## src/rtl/hot_row_pkg.sv

```systemverilog
// Shared defaults and types for the hot-row alert collector and its address FIFO.
package hot_row_pkg;

    localparam int DEF_ADDRESS_SIZE   = 16;
    localparam int DEF_FIFO_DEPTH     = 8;
    localparam int DEF_PTR_WIDTH      = 3;
    localparam int DEF_DROP_CNT_WIDTH = 8;

    typedef enum logic [1:0] {
        IDLE  = 2'd0,
        ACK   = 2'd1,
        GUARD = 2'd2
    } collector_state_t;

    typedef logic [DEF_ADDRESS_SIZE-1:0] hot_addr_t;

endpackage

```

## src/rtl/hot_addr_fifo.sv

```systemverilog
// First-word-fall-through queue of hot row addresses with a per-entry match vector.
// Callers must not push when full without popping, and must not pop when empty.
module hot_addr_fifo
    import hot_row_pkg::*;
#(
    parameter int ADDRESS_SIZE = DEF_ADDRESS_SIZE,
    parameter int FIFO_DEPTH   = DEF_FIFO_DEPTH,
    parameter int PTR_WIDTH    = DEF_PTR_WIDTH
) (
    input  logic                    clk,
    input  logic                    reset,
    input  logic                    push,
    input  logic [ADDRESS_SIZE-1:0] wr_data,
    input  logic                    pop,
    output logic [ADDRESS_SIZE-1:0] rd_data,
    output logic                    empty,
    output logic                    full,
    output logic [PTR_WIDTH:0]      count,
    input  logic                    match_en,
    input  logic [ADDRESS_SIZE-1:0] match_addr,
    output logic [FIFO_DEPTH-1:0]   match_vec
);

    logic [PTR_WIDTH:0]      wr_ptr_q, wr_ptr_d;
    logic [PTR_WIDTH:0]      rd_ptr_q, rd_ptr_d;
    logic [ADDRESS_SIZE-1:0] mem_q [FIFO_DEPTH];
    logic [ADDRESS_SIZE-1:0] mem_d [FIFO_DEPTH];
    logic [PTR_WIDTH-1:0]    slot_ofs;

    always_comb begin
        wr_ptr_d = wr_ptr_q + {{PTR_WIDTH{1'b0}}, push};
        rd_ptr_d = rd_ptr_q + {{PTR_WIDTH{1'b0}}, pop};
        mem_d    = mem_q;
        if (push) begin
            mem_d[wr_ptr_q[PTR_WIDTH-1:0]] = wr_data;
        end
    end

    assign empty   = (wr_ptr_q == rd_ptr_q);
    assign full    = (wr_ptr_q[PTR_WIDTH] != rd_ptr_q[PTR_WIDTH]) &&
                     (wr_ptr_q[PTR_WIDTH-1:0] == rd_ptr_q[PTR_WIDTH-1:0]);
    assign count   = wr_ptr_q - rd_ptr_q;
    assign rd_data = mem_q[rd_ptr_q[PTR_WIDTH-1:0]];

    // A slot is occupied when its distance from the head is below the occupancy.
    always_comb begin
        slot_ofs  = '0;
        match_vec = '0;
        for (int i = 0; i < FIFO_DEPTH; i++) begin
            slot_ofs     = PTR_WIDTH'(i) - rd_ptr_q[PTR_WIDTH-1:0];
            match_vec[i] = match_en && ({1'b0, slot_ofs} < count) &&
                           (mem_q[i] == match_addr);
        end
    end

    always_ff @(posedge clk or posedge reset) begin
        if (reset) begin
            wr_ptr_q <= '0;
            rd_ptr_q <= '0;
            for (int i = 0; i < FIFO_DEPTH; i++) begin
                mem_q[i] <= '0;
            end
        end else begin
            wr_ptr_q <= wr_ptr_d;
            rd_ptr_q <= rd_ptr_d;
            mem_q    <= mem_d;
        end
    end

endmodule

```

## src/rtl/hot_row_alert_collector.sv

```systemverilog
// Captures tracker hot-row alerts, acknowledges the tracker and queues addresses.
// Define HOT_ROW_DEDUP_EN to suppress captures already present in the queue.
//
// state | meaning
// IDLE  | waiting for alert; ref_addr latched on the cycle alert is seen
// ACK   | ref_read_en high; captured address pushed, dropped or deduplicated
// GUARD | alert ignored while the tracker clears it and realigns its phase
module hot_row_alert_collector
    import hot_row_pkg::*;
#(
    parameter int ADDRESS_SIZE   = DEF_ADDRESS_SIZE,
    parameter int FIFO_DEPTH     = DEF_FIFO_DEPTH,
    parameter int PTR_WIDTH      = DEF_PTR_WIDTH,
    parameter int DROP_CNT_WIDTH = DEF_DROP_CNT_WIDTH
) (
    input  logic                      clk,
    input  logic                      reset,
    input  logic                      alert,
    input  logic [ADDRESS_SIZE-1:0]   ref_addr,
    output logic                      ref_read_en,
    output logic                      hot_valid,
    output logic [ADDRESS_SIZE-1:0]   hot_addr,
    input  logic                      hot_ready,
    output logic [PTR_WIDTH:0]        fifo_count,
    output logic [DROP_CNT_WIDTH-1:0] drop_count,
    output logic                      overflow
);

`ifdef HOT_ROW_DEDUP_EN
    localparam logic DEDUP_EN = 1'b1;
`else
    localparam logic DEDUP_EN = 1'b0;
`endif

    collector_state_t          state_q, state_d;
    logic [ADDRESS_SIZE-1:0]   addr_q, addr_d;
    logic                      ref_read_en_q, ref_read_en_d;
    logic [DROP_CNT_WIDTH-1:0] drop_count_q, drop_count_d;
    logic                      overflow_q, overflow_d;

    logic                  fifo_empty, fifo_full;
    logic                  push, pop, drop, dup, in_ack;
    logic [FIFO_DEPTH-1:0] match_vec;

    hot_addr_fifo #(
        .ADDRESS_SIZE (ADDRESS_SIZE),
        .FIFO_DEPTH   (FIFO_DEPTH),
        .PTR_WIDTH    (PTR_WIDTH)
    ) u_fifo (
        .clk        (clk),
        .reset      (reset),
        .push       (push),
        .wr_data    (addr_q),
        .pop        (pop),
        .rd_data    (hot_addr),
        .empty      (fifo_empty),
        .full       (fifo_full),
        .count      (fifo_count),
        .match_en   (DEDUP_EN),
        .match_addr (addr_q),
        .match_vec  (match_vec)
    );

    always_comb begin
        state_d = state_q;
        addr_d  = addr_q;
        case (state_q)
            IDLE: begin
                if (alert) begin
                    addr_d  = ref_addr;
                    state_d = ACK;
                end
            end
            ACK:     state_d = GUARD;
            GUARD:   state_d = IDLE;
            default: state_d = IDLE;
        endcase
        ref_read_en_d = (state_d == ACK);

        // A pop on the ACK edge frees the slot the capture needs, so no drop then.
        in_ack = (state_q == ACK);
        pop    = !fifo_empty && hot_ready;
        dup    = |match_vec;
        push   = in_ack && !dup && (!fifo_full || pop);
        drop   = in_ack && !dup && fifo_full && !pop;

        drop_count_d = drop_count_q;
        if (drop && (drop_count_q != {DROP_CNT_WIDTH{1'b1}})) begin
            drop_count_d = drop_count_q + DROP_CNT_WIDTH'(1);
        end
        overflow_d = overflow_q || drop;
    end

    always_ff @(posedge clk or posedge reset) begin
        if (reset) begin
            state_q       <= IDLE;
            addr_q        <= '0;
            ref_read_en_q <= 1'b0;
            drop_count_q  <= '0;
            overflow_q    <= 1'b0;
        end else begin
            state_q       <= state_d;
            addr_q        <= addr_d;
            ref_read_en_q <= ref_read_en_d;
            drop_count_q  <= drop_count_d;
            overflow_q    <= overflow_d;
        end
    end

    assign ref_read_en = ref_read_en_q;
    assign hot_valid   = !fifo_empty;
    assign drop_count  = drop_count_q;
    assign overflow    = overflow_q;

endmodule

```

## config.mk

```make
export PLATFORM = ihp-sg13g2
export DESIGN_NAME = hot_row_alert_collector
export DESIGN_NICKNAME = d
export VERILOG_FILES = /design/src/rtl/hot_row_pkg.sv /design/src/rtl/hot_addr_fifo.sv /design/src/rtl/hot_row_alert_collector.sv
export SDC_FILE = /design/constraint.sdc
export NUM_CORES = 1
export LEC_CHECK = 0
export BUFFER_PORTS_ARGS = -buffer_cell sg13g2_buf_2
export CORE_MARGIN = 30
export CORE_UTILIZATION = 57
export DETAILED_ROUTE_END_ITERATION = 8
export PLACE_DENSITY = 0.77
export SLEW_MARGIN = 10
export SYNTH_ARGS = -nofsm -noshare
export SYNTH_HDL_FRONTEND = slang
export SYNTH_HIERARCHICAL = 1
export SYNTH_SLANG_ARGS = --single-unit
export TNS_END_PERCENT = 5
```

## constraint.sdc

```tcl
create_clock -name clk -period 3.72 [get_ports clk]
set_clock_uncertainty 0.2 [all_clocks]
set_input_delay 0.558 -clock clk [delete_from_list [all_inputs] [get_ports clk]]
set_output_delay 0.558 -clock clk [all_outputs]
set_load 0.05 [all_outputs]
```

# After elaboration in Yosys (flattened, before gate mapping)
# Index checks and enable logic that the tools add are counted.
word_totals:
  out_inout_bits: 31
  wordCells: 52
  input_bits: 20
  register_bits: 164
classes:
  n_mux: 8
  eq_ne: 6
  reduce_logical: 14
  magnitude_cmp: 3
  n_addsub: 4
  bitwise: 2
op_table:
  columns: ["cell", "count"]
  rows:
  - ["128-bit bitwise mux", 1]
  - ["16-bit binary-select mux with 3-bit select", 1]
  - ["16-bit demux with 3-bit select", 1]
  - ["16-bit two-way mux", 3]
  - ["4-bit by 1-bit adder with 4-bit output", 2]
  - ["8-bit by 1-bit adder with 8-bit output, second input constant", 1]
  - ["4-bit greater-or-equal comparator, second input constant", 2]
  - ["8-bit != test, second input constant", 1]
  - ["3-bit inverter with 4-bit output", 2]
  - ["1-bit logical AND", 7]
  - ["2-bit by 1-bit == test with 1-bit output, second input constant", 2]
  - ["4-bit == test", 1]
  - ["4-bit by 1-bit less-than comparator with 1-bit output, second input constant", 1]
  - ["2-bit one-hot mux with 2 select lines", 1]
  - ["4-bit subtractor", 1]
  - ["3-bit == test", 1]
  - ["1-bit logical NOT", 3]
  - ["2-bit logical NOT", 1]
  - ["1-bit logical OR", 2]
  - ["2-bit two-way mux", 1]
  - ["2-bit AND reduction", 1]
  - ["1-bit != test", 1]

# Longest topological paths before layout
# Gate-level depths: netlist of the first run.
logic_depth:
  depth_word: 6
  mapped_depth: 15
  mapped_depth_nobuf: 11

# Modules after synthesis
# Netlist of the first run, hierarchy kept.
by_module_without_submodules:
  columns: ["module", "seq_area_each_um2", "area_per_inst_um2", "cells_each", "instances"]
  rows:
  - ["hot_addr_fifo", 6662.5, 14772.5, 694, 1]
  - ["hot_row_alert_collector", 1322.7, 2035.8, 84, 1]

# Worst setup path after synthesis of the first run
# OpenSTA, ideal clock, no wires.
synth_path:
  path_type: "register -> register"
  start: "reg u_fifo.rd_ptr_q[0]"
  end: "reg u_fifo/mem_q[80] (netlist name)"
  arrival_time_ns: 1.908
  path_buffers: 5
  setup_time_ns: 0.122
  period_less_slack_ns: 2.231
  stages_incl_launch_ff: 16
  required_time_ns: 3.398
  slack_ns: 1.489
  cell_sequence: "dfrbpq_1 > buf_8 > buf_2 > buf_2 > nand2b_1 > nand4_1 > nor2_1 > nor2b_1 > nand2b_1 > inv_1 > nor3_1 > nor2b_1 > and3_1 > buf_2 > buf_4 > mux2_1"
synth_via:
  elab_chain_len: 5
  elab_cells_between_ends: 8
  classes_between: "2 x eq/ne; 6 x reduce/logical"
synth_lines:
  columns: ["element", "line_no", "source"]
  rows:
  - ["start, declared", "hot_addr_fifo.sv:25", "logic [PTR_WIDTH:0] rd_ptr_q, rd_ptr_d;"]
  - ["start signal, assigned", "hot_addr_fifo.sv:65", "rd_ptr_q <= rd_ptr_d;"]
  - ["4-bit == test", "hot_addr_fifo.sv:39", "assign empty = (wr_ptr_q == rd_ptr_q);"]
  - ["named net fifo_empty", "hot_row_alert_collector.sv:41", "logic fifo_empty, fifo_full;"]
  - ["1-bit logical NOT", "hot_row_alert_collector.sv:82", "pop = !fifo_empty && hot_ready;"]
  - ["1-bit logical AND", "hot_row_alert_collector.sv:82", null]
  - ["named net pop", "hot_row_alert_collector.sv:42", "logic push, pop, drop, dup, in_ack;"]
  - ["1-bit logical OR", "hot_row_alert_collector.sv:84", "push = in_ack && !dup && (!fifo_full || pop);"]
  - ["1-bit logical AND", "hot_row_alert_collector.sv:84", null]
  - ["named net push", "hot_row_alert_collector.sv:42", null]
  - ["end signal, assigned", "hot_addr_fifo.sv:66", "mem_q <= mem_d;"]
  - ["end, declared", "hot_addr_fifo.sv:26", "logic [ADDRESS_SIZE-1:0] mem_q [FIFO_DEPTH];"]
# The timed path passes the listed nets, and every way through them passes these cells.
# A chain may end at the register's enable or synchronous reset.

# Worst setup path in the final report of the first run
layout_path:
  start: "reg u_fifo.rd_ptr_q[2]"
  end: "out hot_addr[10]"
layout_via:
  elab_chain_len: 4
layout_lines:
  columns: ["element", "line_no", "source"]
  rows:
  - ["3-bit inverter with 4-bit output (implied by the code)", "hot_addr_fifo.sv:43", "assign rd_data = mem_q[rd_ptr_q[PTR_WIDTH-1:0]];"]
  - ["16-bit binary-select mux with 3-bit select", "hot_addr_fifo.sv:43", null]
  - ["16-bit two-way mux (implied by the code) (2 in a row)", "hot_addr_fifo.sv:43", null]
  - ["end, declared", "hot_row_alert_collector.sv:22", "output logic [ADDRESS_SIZE-1:0] hot_addr,"]
# Every way passes these cells. The select of a mux whose other input is x is not followed.

==> metrics.txt, run 1 <==
post-DR wirelength/cell 40.1 µm; Maximum Capacitance Violations 0; most heavily used metal layer in global routing Metal2; largest fanout of any net on the critical path 8; clock slew at reported path FFs 0.03 ns; maximum clock frequency 339 MHz; Final Hold Viols 0; multi-input combinational cell area 7980 µm²; Syn Nets 798; pin slew with the least headroom to its limit 0.433 ns; launch point of the worst hold path state_q[1]; Crit Path Class reg -> out; yosys warns 4; worst-case register-to-register setup slack 1.03 ns; simple-gate area share of the yosys netlist 0.0823; fraction of the yosys area taken by sequential cells 0.475; Metal2 global-route usage 0.218; vias per cell 7.27; Crit Reg-Reg Endpoint u_fifo/mem_q[94]; worst hold path type reg -> reg; remaining antenna violation count 0; setup bufs post-CTS 0; dominant register cell in the synthesized netlist sg13g2_dfrbpq_1; post-synthesis compound-gate area fraction 0.0317; gate count after technology mapping 778; cell taking the most area after synthesis sg13g2_dfrbpq_1; initial cell density of the core 0.577; cell types with the largest area share after synthesis sg13g2_dfrbpq_1 (48%), sg13g2_mux2_1 (18%), sg13g2_xnor2_1 (11%); Data arrival, critical path 2.19 ns; input/output buffers 50; leftover overflow at the end of global routing 0; Metal3 track demand over resource in global routing 0.145; critical path launch point type register; final worst-path setup slack 0.773 ns; length in cells of the worst reg-to-reg path 12; worst slew margin relative to its limit 0.827; setup repair after global routing missed its margin false; Detail Placement HPWL 27600 µm; Clock Tree Buf Depth 3; hold path depth 1; number of placement rows 45; largest family of logic cells by synthesized area multiplexers; number of global-route vias before repair 6902; # hold bufs at CTS 0; total power density per cell area 493 nW/µm²; data required time at the worst endpoint 2.96 ns; length of the first detailed-routing pass in iterations 5; aggregate routed wire length 36400 µm; pins over their fanout limit 1; H-tree levels 5; diode count 0; violated checks max-fanout violations; layout net count 927; CTS root buffer sg13g2_buf_8; inserted tap cell count 0; weighted congestion reported at the end of routability-driven placement 0.521; share of synthesized area spent on multiplexers 0.235; Distinct cells, synth 36; reported leakage power 794 nW; overall fraction of global-route tracks in use 0.0897; result of the run finished with violations; total negative setup slack 0 ns; wire length of the first global-routing pass 54200 µm; worst flop-to-flop path startpoint u_fifo/rd_ptr_q[1]; clock tree from TritonCTS done; area growth from synthesis to layout 11.6%; endpoint kind of the worst setup timing path output port; total area of sequential cells 7990 µm²; flop and latch count out of synthesis 163; number of buffers inserted during clock tree synthesis 49; Clock Latency Late Sink 0.38 ns; clock tree sinks 163; area of the mapped netlist 16800 µm²; floorplan die width 232 µm; shortest period the worst path allows 2.95 ns; Iteration-0 DRC Markers 430; area share of the leading cell type in the synthesized netlist 0.475; total DRC errors in the routed layout 0; number of antenna violations at the first check in global routing 0; area inside the core boundary 29100 µm²; final worst path period share 0.792; total via count after detailed routing 6601; Total Die Area 53700 µm²; routing usage on Metal4 0.00314; fraction of final layout cells sized beyond drive strength 1 0.122; largest net degree at the start of global routing 17; number of cells upsized or downsized after cts 0; share of the synthesized netlist area taken by xor and xnor gates 0.126; worst slack after detailed placement 1.10 ns; hold path endpoint state_q[1]; Mean Syn Cell Area 21.6 µm²; total setup violations reported at the end of the flow 0; max-slew violation count 0; start point of the critical path u_fifo/rd_ptr_q[2]; die height 232 µm; number of inserted filler cells in the final layout 1326; leading cell types in the layout, fill and taps excluded sg13g2_mux2_1 (163), sg13g2_dfrbpq_1 (163), sg13g2_xnor2_1 (123), sg13g2_buf_1 (101), sg13g2_buf_2 (50); I/O pin total 51; peak ir drop on the vdd network 7.46 mV
==> sequential cells by signal, summed over array words and instances (netlist names) <==
signal           count
overflow             1
ref_read_en          1
drop_count           8
u_fifo/rd_ptr_q      4
u_fifo/wr_ptr_q      4
state_q              1
addr_q              16
u_fifo/mem_q       128
==> kinds of logic (layout without fill, tap and decap cells) <==
logic type / after synthesis / in the layout
muxes: 189 / 189
AOI/OAI and AO/OA: 50 / 50
DFF: 163 / 163
other: 1 / 1
and+or+nand+nor: 142 / 142
xor gates and xnor gates: 146 / 146
buffers and inverters: 87 / 217
==> area by class of cell <==
| class | instances | share of cell area |
|---|---|---|
| tie cells | 1 | 0.000387 |
| flip-flops and latches | 163 | 0.426 |
| multi-input cells | 527 | 0.426 |
| inverters | 14 | 0.00416 |
| clock inverters | 3 | 0.000870 |
| clock buffers | 49 | 0.0802 |
| repair buffers | 151 | 0.0632 |
==> critical path, cell delays in order (launching register included) <==
cell,delay (ns)
sg13g2_dfrbpq_1,0.18
sg13g2_buf_1,0.33
sg13g2_buf_1,0.27
sg13g2_buf_1,0.40
sg13g2_mux4_1,0.36
sg13g2_mux2_1,0.14
sg13g2_buf_2,0.14
==> stage by stage <==
| step | hold WS, ns | utilization | instances | power (W) | area (µm²) |
|---|---|---|---|---|---|
| floorplan | 0.0573 | - | 778 | 0.00643 | 16800 |
| global placement | 0.0730 | 0.591 | 856 | 0.00727 | 17200 |
| detailed placement | 0.0807 | 0.591 | 856 | 0.00733 | 17200 |
| CTS | 0.0949 | 0.644 | 908 | 0.00922 | 18800 |
| global route | 0.0969 | 0.644 | 908 | 0.00961 | 18800 |
| finish | 0.0886 | 0.644 | 908 | 0.00924 | 18800 |
==> synth_stat cells (11+ instances only) <==
| library cell | instances |
|---|---|
| sg13g2_buf_2 | 35 |
| sg13g2_xnor2_1 | 123 |
| sg13g2_o21ai_1 | 15 |
| sg13g2_dfrbpq_1 | 163 |
| sg13g2_inv_1 | 13 |
| sg13g2_buf_4 | 11 |
| sg13g2_buf_1 | 22 |
| sg13g2_xor2_1 | 23 |
| sg13g2_nand2_1 | 13 |
| sg13g2_a21oi_1 | 12 |
| sg13g2_mux2_1 | 163 |
| sg13g2_nand3_1 | 19 |
| sg13g2_mux4_1 | 26 |
| sg13g2_nor2b_1 | 11 |
| sg13g2_nor2_1 | 17 |
| sg13g2_nand4_1 | 29 |
==> how the worst max path moves through the flow <==
| stage | endpoint | slack [ns] | cells past startpoint |
|---|---|---|---|
| final | hot_addr[10] | 0.77 | 6 |
| after global routing | hot_addr[9] | 0.69 | 6 |
| after global placement | hot_addr[9] | 1.21 | 6 |
| after floorplan | u_fifo/mem_q[0] | 0.43 | 1 |
| after detailed placement | u_fifo/mem_q[122] | 1.10 | 12 |
| after CTS | hot_addr[10] | 0.78 | 6 |
==> layer usage <==
layer   up-vias  wire (µm)
Metal1     3151          -
Metal2     3213      18000
Metal3      233      16700
Metal4        4       1650
Metal5        -         29
==> where the power goes <==
group / internal (W) / total [W] / switching (W)
sequential: 0.00342 / 0.00394 / 0.000521
combinational: 0.00160 / 0.00343 / 0.00184
clock: 0.00128 / 0.00187 / 0.000590
total: 0.00629 / 0.00924 / 0.00295
(Power assumes the default switching activity.)
==> run 2: changes to the inputs <==
- clock period: 3.72 -> 2.8 ns (I/O delays scaled with it)
==> run 2 against run 1 <==
  * The flow still finishes with violations (max-fanout violations)
  * Sequential power increased by 33%
  * Count of clock-buffer cells in the layout unchanged
  * Combinational power increased by 32%
  * Register-to-register slack got worse by 0.82 ns
  * Wire length decreased by 1.7%
  * Cell count increased by 0.33%
  * First-iteration DRC count increased by 1.9%
  * Non-clock buffer count increased by 3
  * Hold slack got worse by 0.053 ns
  * Flip-flop and latch count unchanged
  * Largest cell class is now multi-input combinational cells
  * Largest power group unchanged
==> metrics.txt, run 2 (synthesized netlist as in run 1, its figures left out) <==
post-DR wirelength/cell 39.2 µm (was 40.1 µm); vias per cell 7.30 (was 7.27); Crit-path slowest cell sg13g2_dfrbpq_1 (was sg13g2_buf_1); number of buffers inserted during clock tree synthesis 49 (unchanged); non-filler cells, final 911 (was 908); Clock Tree Buf Depth 3 (unchanged); weighted congestion reported at the end of routability-driven placement 0.565 (was 0.521); clock group share of total power 0.203 (was 0.202); violated checks max-fanout violations (unchanged); total negative setup slack 0 ns (unchanged); delay of the slowest critical-path stage 0.27 ns (was 0.40 ns); clock tree sinks 163 (unchanged); clock slew at reported path FFs 0.03 ns (about the same); leftover overflow at the end of global routing 0 (unchanged); number of global-route vias before repair 6910 (was 6902); input/output buffers 50 (unchanged); largest fanout of any net on the critical path 8 (unchanged); setup repair after global routing missed its margin false (unchanged); critical path launch point type register (unchanged); area growth from synthesis to layout 11.9% (was 11.6%); Maximum Capacitance Violations 0 (unchanged); fraction of final layout cells sized beyond drive strength 1 0.128 (was 0.122); initial cell density of the core 0.577 (unchanged); Final Hold Viols 0 (unchanged); CTS root buffer sg13g2_buf_8 (unchanged); register ranked first by flip-flop count u_fifo/mem_q (unchanged); Psw 0.00388 W (was 0.00295 W); length of the first detailed-routing pass in iterations 4 (was 5); setup bufs post-CTS 0 (unchanged); share of total power in sequential cells 0.428 (was 0.426); overall fraction of global-route tracks in use 0.0875 (was 0.0897); shortest period the worst path allows 2.62 ns; worst hold path type in -> reg (was reg -> reg); max-slew violation count 0 (unchanged); Buf+Inv Stages, Crit Path 5 (was 4); Placed Instances 859 (was 856); number of placement rows 45 (unchanged); data required time at the worst endpoint 2.18 ns (was 2.96 ns); die height 232 µm (unchanged); number of inserted filler cells in the final layout 1337 (was 1326); pin slew with the least headroom to its limit 0.446 ns (was 0.433 ns); Crit Path Class reg -> out (unchanged); leading cell types in the layout, fill and taps excluded sg13g2_mux2_1 (163), sg13g2_dfrbpq_1 (163), sg13g2_xnor2_1 (123), sg13g2_buf_1 (100), sg13g2_buf_2 (53) (was sg13g2_mux2_1 (163), sg13g2_dfrbpq_1 (163), sg13g2_xnor2_1 (123), sg13g2_buf_1 (101), sg13g2_buf_2 (50)); I/O pin total 51 (unchanged); worst slew margin relative to its limit 0.822 (was 0.827); endpoint kind of the worst setup timing path output port (unchanged); floorplan die width 232 µm (unchanged); clock tree from TritonCTS done (unchanged); Detail Placement HPWL 27600 µm (about the same); Largest delay share family, worst path buffers and inverters (unchanged); largest net degree at the start of global routing 17 (unchanged); smallest hold slack 0.0359 ns (was 0.0886 ns); Total Die Area 53700 µm² (unchanged); pins over their fanout limit 1 (unchanged); layout net count 930 (was 927); Iteration-0 DRC Markers 438 (was 430); aggregate routed wire length 35800 µm (was 36400 µm); part of the total power dissipated in combinational logic 0.369 (was 0.372); inserted tap cell count 0 (unchanged); max FFs per register 128 (unchanged); area inside the core boundary 29100 µm² (unchanged); Switching Share 0.317 (was 0.319); Critical Path, Cell by Cell buf_1 -> buf_1 -> buf_1 -> buf_1 -> mux4_1 -> mux2_1 -> buf_2 (was buf_1 -> buf_1 -> buf_1 -> mux4_1 -> mux2_1 -> buf_2); total power density per cell area 651 nW/µm² (was 493 nW/µm²); result of the run finished with violations (unchanged); total setup violations reported at the end of the flow 0 (unchanged); Data arrival, critical path 2.00 ns (was 2.19 ns); final worst path period share 0.937; peak ir drop on the vdd network 5.22 mV (was 7.46 mV); Internal Power 0.00836 W (was 0.00629 W); wire length of the first global-routing pass 53300 µm (was 54200 µm); remaining antenna violation count 0 (unchanged); reported leakage power 789 nW (was 794 nW); total DRC errors in the routed layout 0 (unchanged); total via count after detailed routing 6647 (was 6601); number of antenna violations at the first check in global routing 0 (unchanged); Clock Latency Late Sink 0.37 ns (was 0.38 ns); diode count 0 (unchanged); maximum clock frequency 381 MHz; H-tree levels 5 (unchanged); most frequent cell on the critical path sg13g2_buf_1 (unchanged)
-- run 2: worst paths after layout --
path | start | to | slack, ns | cells after the start
min in group asynchronous | reset | addr_q[9] | 0.23 | 2
max reg2reg | u_fifo/rd_ptr_q[1] | u_fifo/mem_q[65] | 0.21 | 12
max | u_fifo/rd_ptr_q[0] | hot_addr[8] | 0.18 | 7
min | ref_addr[7] | addr_q[7] | 0.04 | 2
min reg2reg | state_q[1] | state_q[1] | 0.08 | 1
max in group asynchronous | reset | u_fifo/mem_q[101] | 1.45 | 5
-- run 2: cell type report --
cell class	instances	area, µm²	share of cell area
multi-input cells	527	7990	0.425
flip-flops and latches	163	7990	0.425
clock buffers	49	1500	0.0800
repair buffers	154	1220	0.0649
inverters	14	79.8	0.00425
clock inverters	3	16.3	0.000869
tie cells	1	7.26	0.000386
-- run 2: timing repair --
| action | in CTS | in global routing |
|---|---|---|
| hold buffers | 0 | 0 |
| resized for setup | 0 | 1 |
| setup endpoints to repair | 0 | 1 |
| endpoints found under the hold margin | 0 | 0 |
-- run 2: metal layers --
layer	vias up	part of all wire	routed length, µm	track usage
Metal2	3210	0.50	17800	0.216
Metal5	-	0.0010	36	0
Metal1	3168	-	-	-
Metal3	262	0.45	16000	0.138
Metal4	7	0.054	1930	0.00442
-- run 2: per-stage QoR --
stage	utilization	power, W	setup WS (ns)	area [µm²]
6_report	0.645	0.0122	0.176	18800
5_1_grt	0.645	0.0127	0.0366	18800
3_3_place_gp	0.593	0.00963	0.381	17300
3_5_place_dp	0.593	0.00973	0.235	17300
4_1_cts	0.645	0.0122	0.184	18800
2_1_floorplan	-	0.00853	0.569	16800
-- run 2: power by group through the flow --
| stage | Combinational, W | Clock [W] | Sequential, W |
|---|---|---|---|
| after floorplan | 0.00354 | 0 | 0.00499 |
| after global placement | 0.00442 | 0 | 0.00521 |
| after detailed placement | 0.00448 | 0 | 0.00525 |
| after CTS | 0.00451 | 0.00249 | 0.00523 |
| after global routing | 0.00481 | 0.00260 | 0.00533 |
| final | 0.00452 | 0.00248 | 0.00524 |
==> run 3: changes to the inputs <==
- clock period: 2.8 -> 3 ns (I/O delays scaled with it)
==> run 3 against run 2 <==
  * The flow still finishes with violations (max-fanout violations)
  * First-iteration DRC count increased by 9.1%
  * Sequential power decreased by 6.9%
  * Utilization about the same
  * Combinational power decreased by 6.0%
  * Largest cell class is now flip-flops and latches
  * Largest power group unchanged
  * Highest routed layer is now Metal4
==> metrics.txt, run 3 (synthesized netlist as in run 1, its figures left out) <==
Maximum Capacitance Violations 0 (unchanged); worst hold path type in -> reg (unchanged); worst-case register-to-register setup slack 0.28 ns (was 0.21 ns); post-route standard cell area excluding fillers 18800 µm² (about the same); launch point of the worst hold path ref_addr[8] (was ref_addr[7]); final worst-path setup slack 0.275 ns (was 0.176 ns); worst flop-to-flop path startpoint u_fifo/rd_ptr_q[1] (unchanged); pins over their fanout limit 1 (unchanged); Area after DPL 17300 µm² (about the same); wire length of the first global-routing pass 53400 µm (was 53300 µm); clock tree from TritonCTS done (unchanged); length of the first detailed-routing pass in iterations 4 (unchanged); remaining antenna violation count 0 (unchanged); floorplan die width 232 µm (unchanged); Metal3 track demand over resource in global routing 0.137 (was 0.138); number of antenna violations at the first check in global routing 0 (unchanged); data required time at the worst endpoint 3.05 ns (was 2.18 ns); fraction of final layout cells sized beyond drive strength 1 0.127 (was 0.128); clock slew at reported path FFs 0.03 ns (about the same); violated checks max-fanout violations (unchanged); Internal Power 0.00781 W (was 0.00836 W); critical path launch point type register (unchanged); area inside the core boundary 29100 µm² (unchanged); Clock Tree Buf Depth 3 (unchanged); clock group share of total power 0.203 (about the same); leading cell types in the layout, fill and taps excluded sg13g2_mux2_1 (163), sg13g2_dfrbpq_1 (163), sg13g2_xnor2_1 (123), sg13g2_buf_1 (101), sg13g2_buf_2 (53) (was sg13g2_mux2_1 (163), sg13g2_dfrbpq_1 (163), sg13g2_xnor2_1 (123), sg13g2_buf_1 (100), sg13g2_buf_2 (53)); I/O pin total 51 (unchanged); Metal2 global-route usage 0.218 (was 0.216); number of cells upsized or downsized after cts 0 (unchanged); Crit Path Class reg -> reg (was reg -> out); total setup violations reported at the end of the flow 0 (unchanged); Crit Reg-Reg Endpoint u_fifo/mem_q[108] (was u_fifo/mem_q[65]); Switching Share 0.318 (was 0.317); final worst path period share 0.908; largest net degree at the start of global routing 17 (unchanged); initial cell density of the core 0.577 (unchanged); Total Die Area 53700 µm² (unchanged); post-DR wirelength/cell 39.0 µm (was 39.2 µm); most heavily used metal layer in global routing Metal2 (unchanged); diode count 0 (unchanged); peak ir drop on the vdd network 5.11 mV (was 5.22 mV); result of the run finished with violations (unchanged); input/output buffers 50 (unchanged); reported leakage power 792 nW (was 789 nW); hold path endpoint addr_q[8] (was addr_q[7]); Clock Latency Late Sink 0.37 ns (about the same); clock tree sinks 163 (unchanged); overall fraction of global-route tracks in use 0.0873 (was 0.0875); layout net count 931 (was 930); endpoint kind of the worst setup timing path register (was output port); total negative setup slack 0 ns (unchanged); total via count after detailed routing 6643 (was 6647); worst slew margin relative to its limit 0.742 (was 0.822); routing usage on Metal4 0.00306 (was 0.00442); Data arrival, critical path 2.78 ns (was 2.00 ns); CTS root buffer sg13g2_buf_8 (unchanged); max-slew violation count 0 (unchanged); start point of the critical path u_fifo/rd_ptr_q[1] (was u_fifo/rd_ptr_q[0]); shortest period the worst path allows 2.72 ns; length in cells of the worst reg-to-reg path 12 (unchanged); Final Hold Viols 0 (unchanged); Detail Placement HPWL 27100 µm (was 27600 µm); H-tree levels 5 (unchanged); area growth from synthesis to layout 11.9% (about the same); total power density per cell area 609 nW/µm² (was 651 nW/µm²); number of placement rows 45 (unchanged); # hold bufs at CTS 0 (unchanged); worst slack after detailed placement 0.404 ns (was 0.235 ns); Iteration-0 DRC Markers 478 (was 438); setup bufs post-CTS 0 (unchanged); max FFs per register 128 (unchanged); share of total power in sequential cells 0.427 (was 0.428); setup repair after global routing missed its margin false (unchanged); inserted tap cell count 0 (unchanged); largest fanout of any net on the critical path 8 (unchanged); Psw 0.00364 W (was 0.00388 W); pin slew with the least headroom to its limit 0.646 ns (was 0.446 ns); part of the total power dissipated in combinational logic 0.371 (was 0.369); die height 232 µm (unchanged); total DRC errors in the routed layout 0 (unchanged); aggregate routed wire length 35500 µm (was 35800 µm); register ranked first by flip-flop count u_fifo/mem_q (unchanged); leftover overflow at the end of global routing 0 (unchanged); weighted congestion reported at the end of routability-driven placement 0.519 (was 0.565); vias per cell 7.28 (was 7.30); number of buffers inserted during clock tree synthesis 49 (unchanged); hold path depth 2 (unchanged); maximum clock frequency 367 MHz; number of global-route vias before repair 6841 (was 6910)
[run 3: worst max path at each step]
stage,end
6_report,u_fifo/mem_q[108]
2_1_floorplan,u_fifo/mem_q[80]
4_1_cts,u_fifo/mem_q[104]
3_5_place_dp,u_fifo/mem_q[105]
3_3_place_gp,u_fifo/mem_q[108]
5_1_grt,u_fifo/mem_q[104]
[run 3: per-stage QoR]
stage / utilization / hold slack, ns / instances / total power (W)
after detailed placement: 0.593 / 0.0754 / 860 / 0.00908
after global routing: 0.645 / 0.0321 / 912 / 0.0119
after floorplan: - / 0.0573 / 778 / 0.00796
final: 0.645 / 0.0658 / 912 / 0.0115
after global placement: 0.593 / 0.0706 / 860 / 0.00900
after CTS: 0.645 / 0.0432 / 912 / 0.0114
[run 3: power groups by stage]
stage,logic [W],clock network [W],registers (W)
after floorplan,0.00330,0,0.00466
after global placement,0.00415,0,0.00485
after detailed placement,0.00419,0,0.00489
after CTS,0.00423,0.00232,0.00487
after global routing,0.00452,0.00242,0.00496
final,0.00425,0.00232,0.00488
[run 3: area by class of cell]
cell class / instances / area [µm²]
clock buffer: 49 / 1500
clock inverter: 3 / 16.3
fill: 1321 / 10300
inverter: 14 / 79.8
multi-input combinational: 527 / 7980
sequential: 163 / 7990
tie: 1 / 7.26
timing repair buffer: 155 / 1240
[run 3: worst max-delay path: stages (launching register included)]
cell and delay [ns]:
sg13g2_dfrbpq_1 0.24, sg13g2_nor2b_1 0.20, sg13g2_nor2_1 0.09, sg13g2_nand4_1 0.08, sg13g2_nor2_1 0.06, sg13g2_nor2b_1 0.16, sg13g2_nand2b_1 0.15, sg13g2_inv_1 0.05
sg13g2_nor3_1 0.26, sg13g2_nand2_2 0.19, sg13g2_nor2_1 0.53, sg13g2_buf_8 0.23, sg13g2_mux2_1 0.17
[run 3: layer usage]
layer / wire [µm] / vias up
Metal4: 1570 / 0
Metal5: 0 / -
Metal1: - / 3167
Metal2: 18100 / 3244
Metal3: 15900 / 232
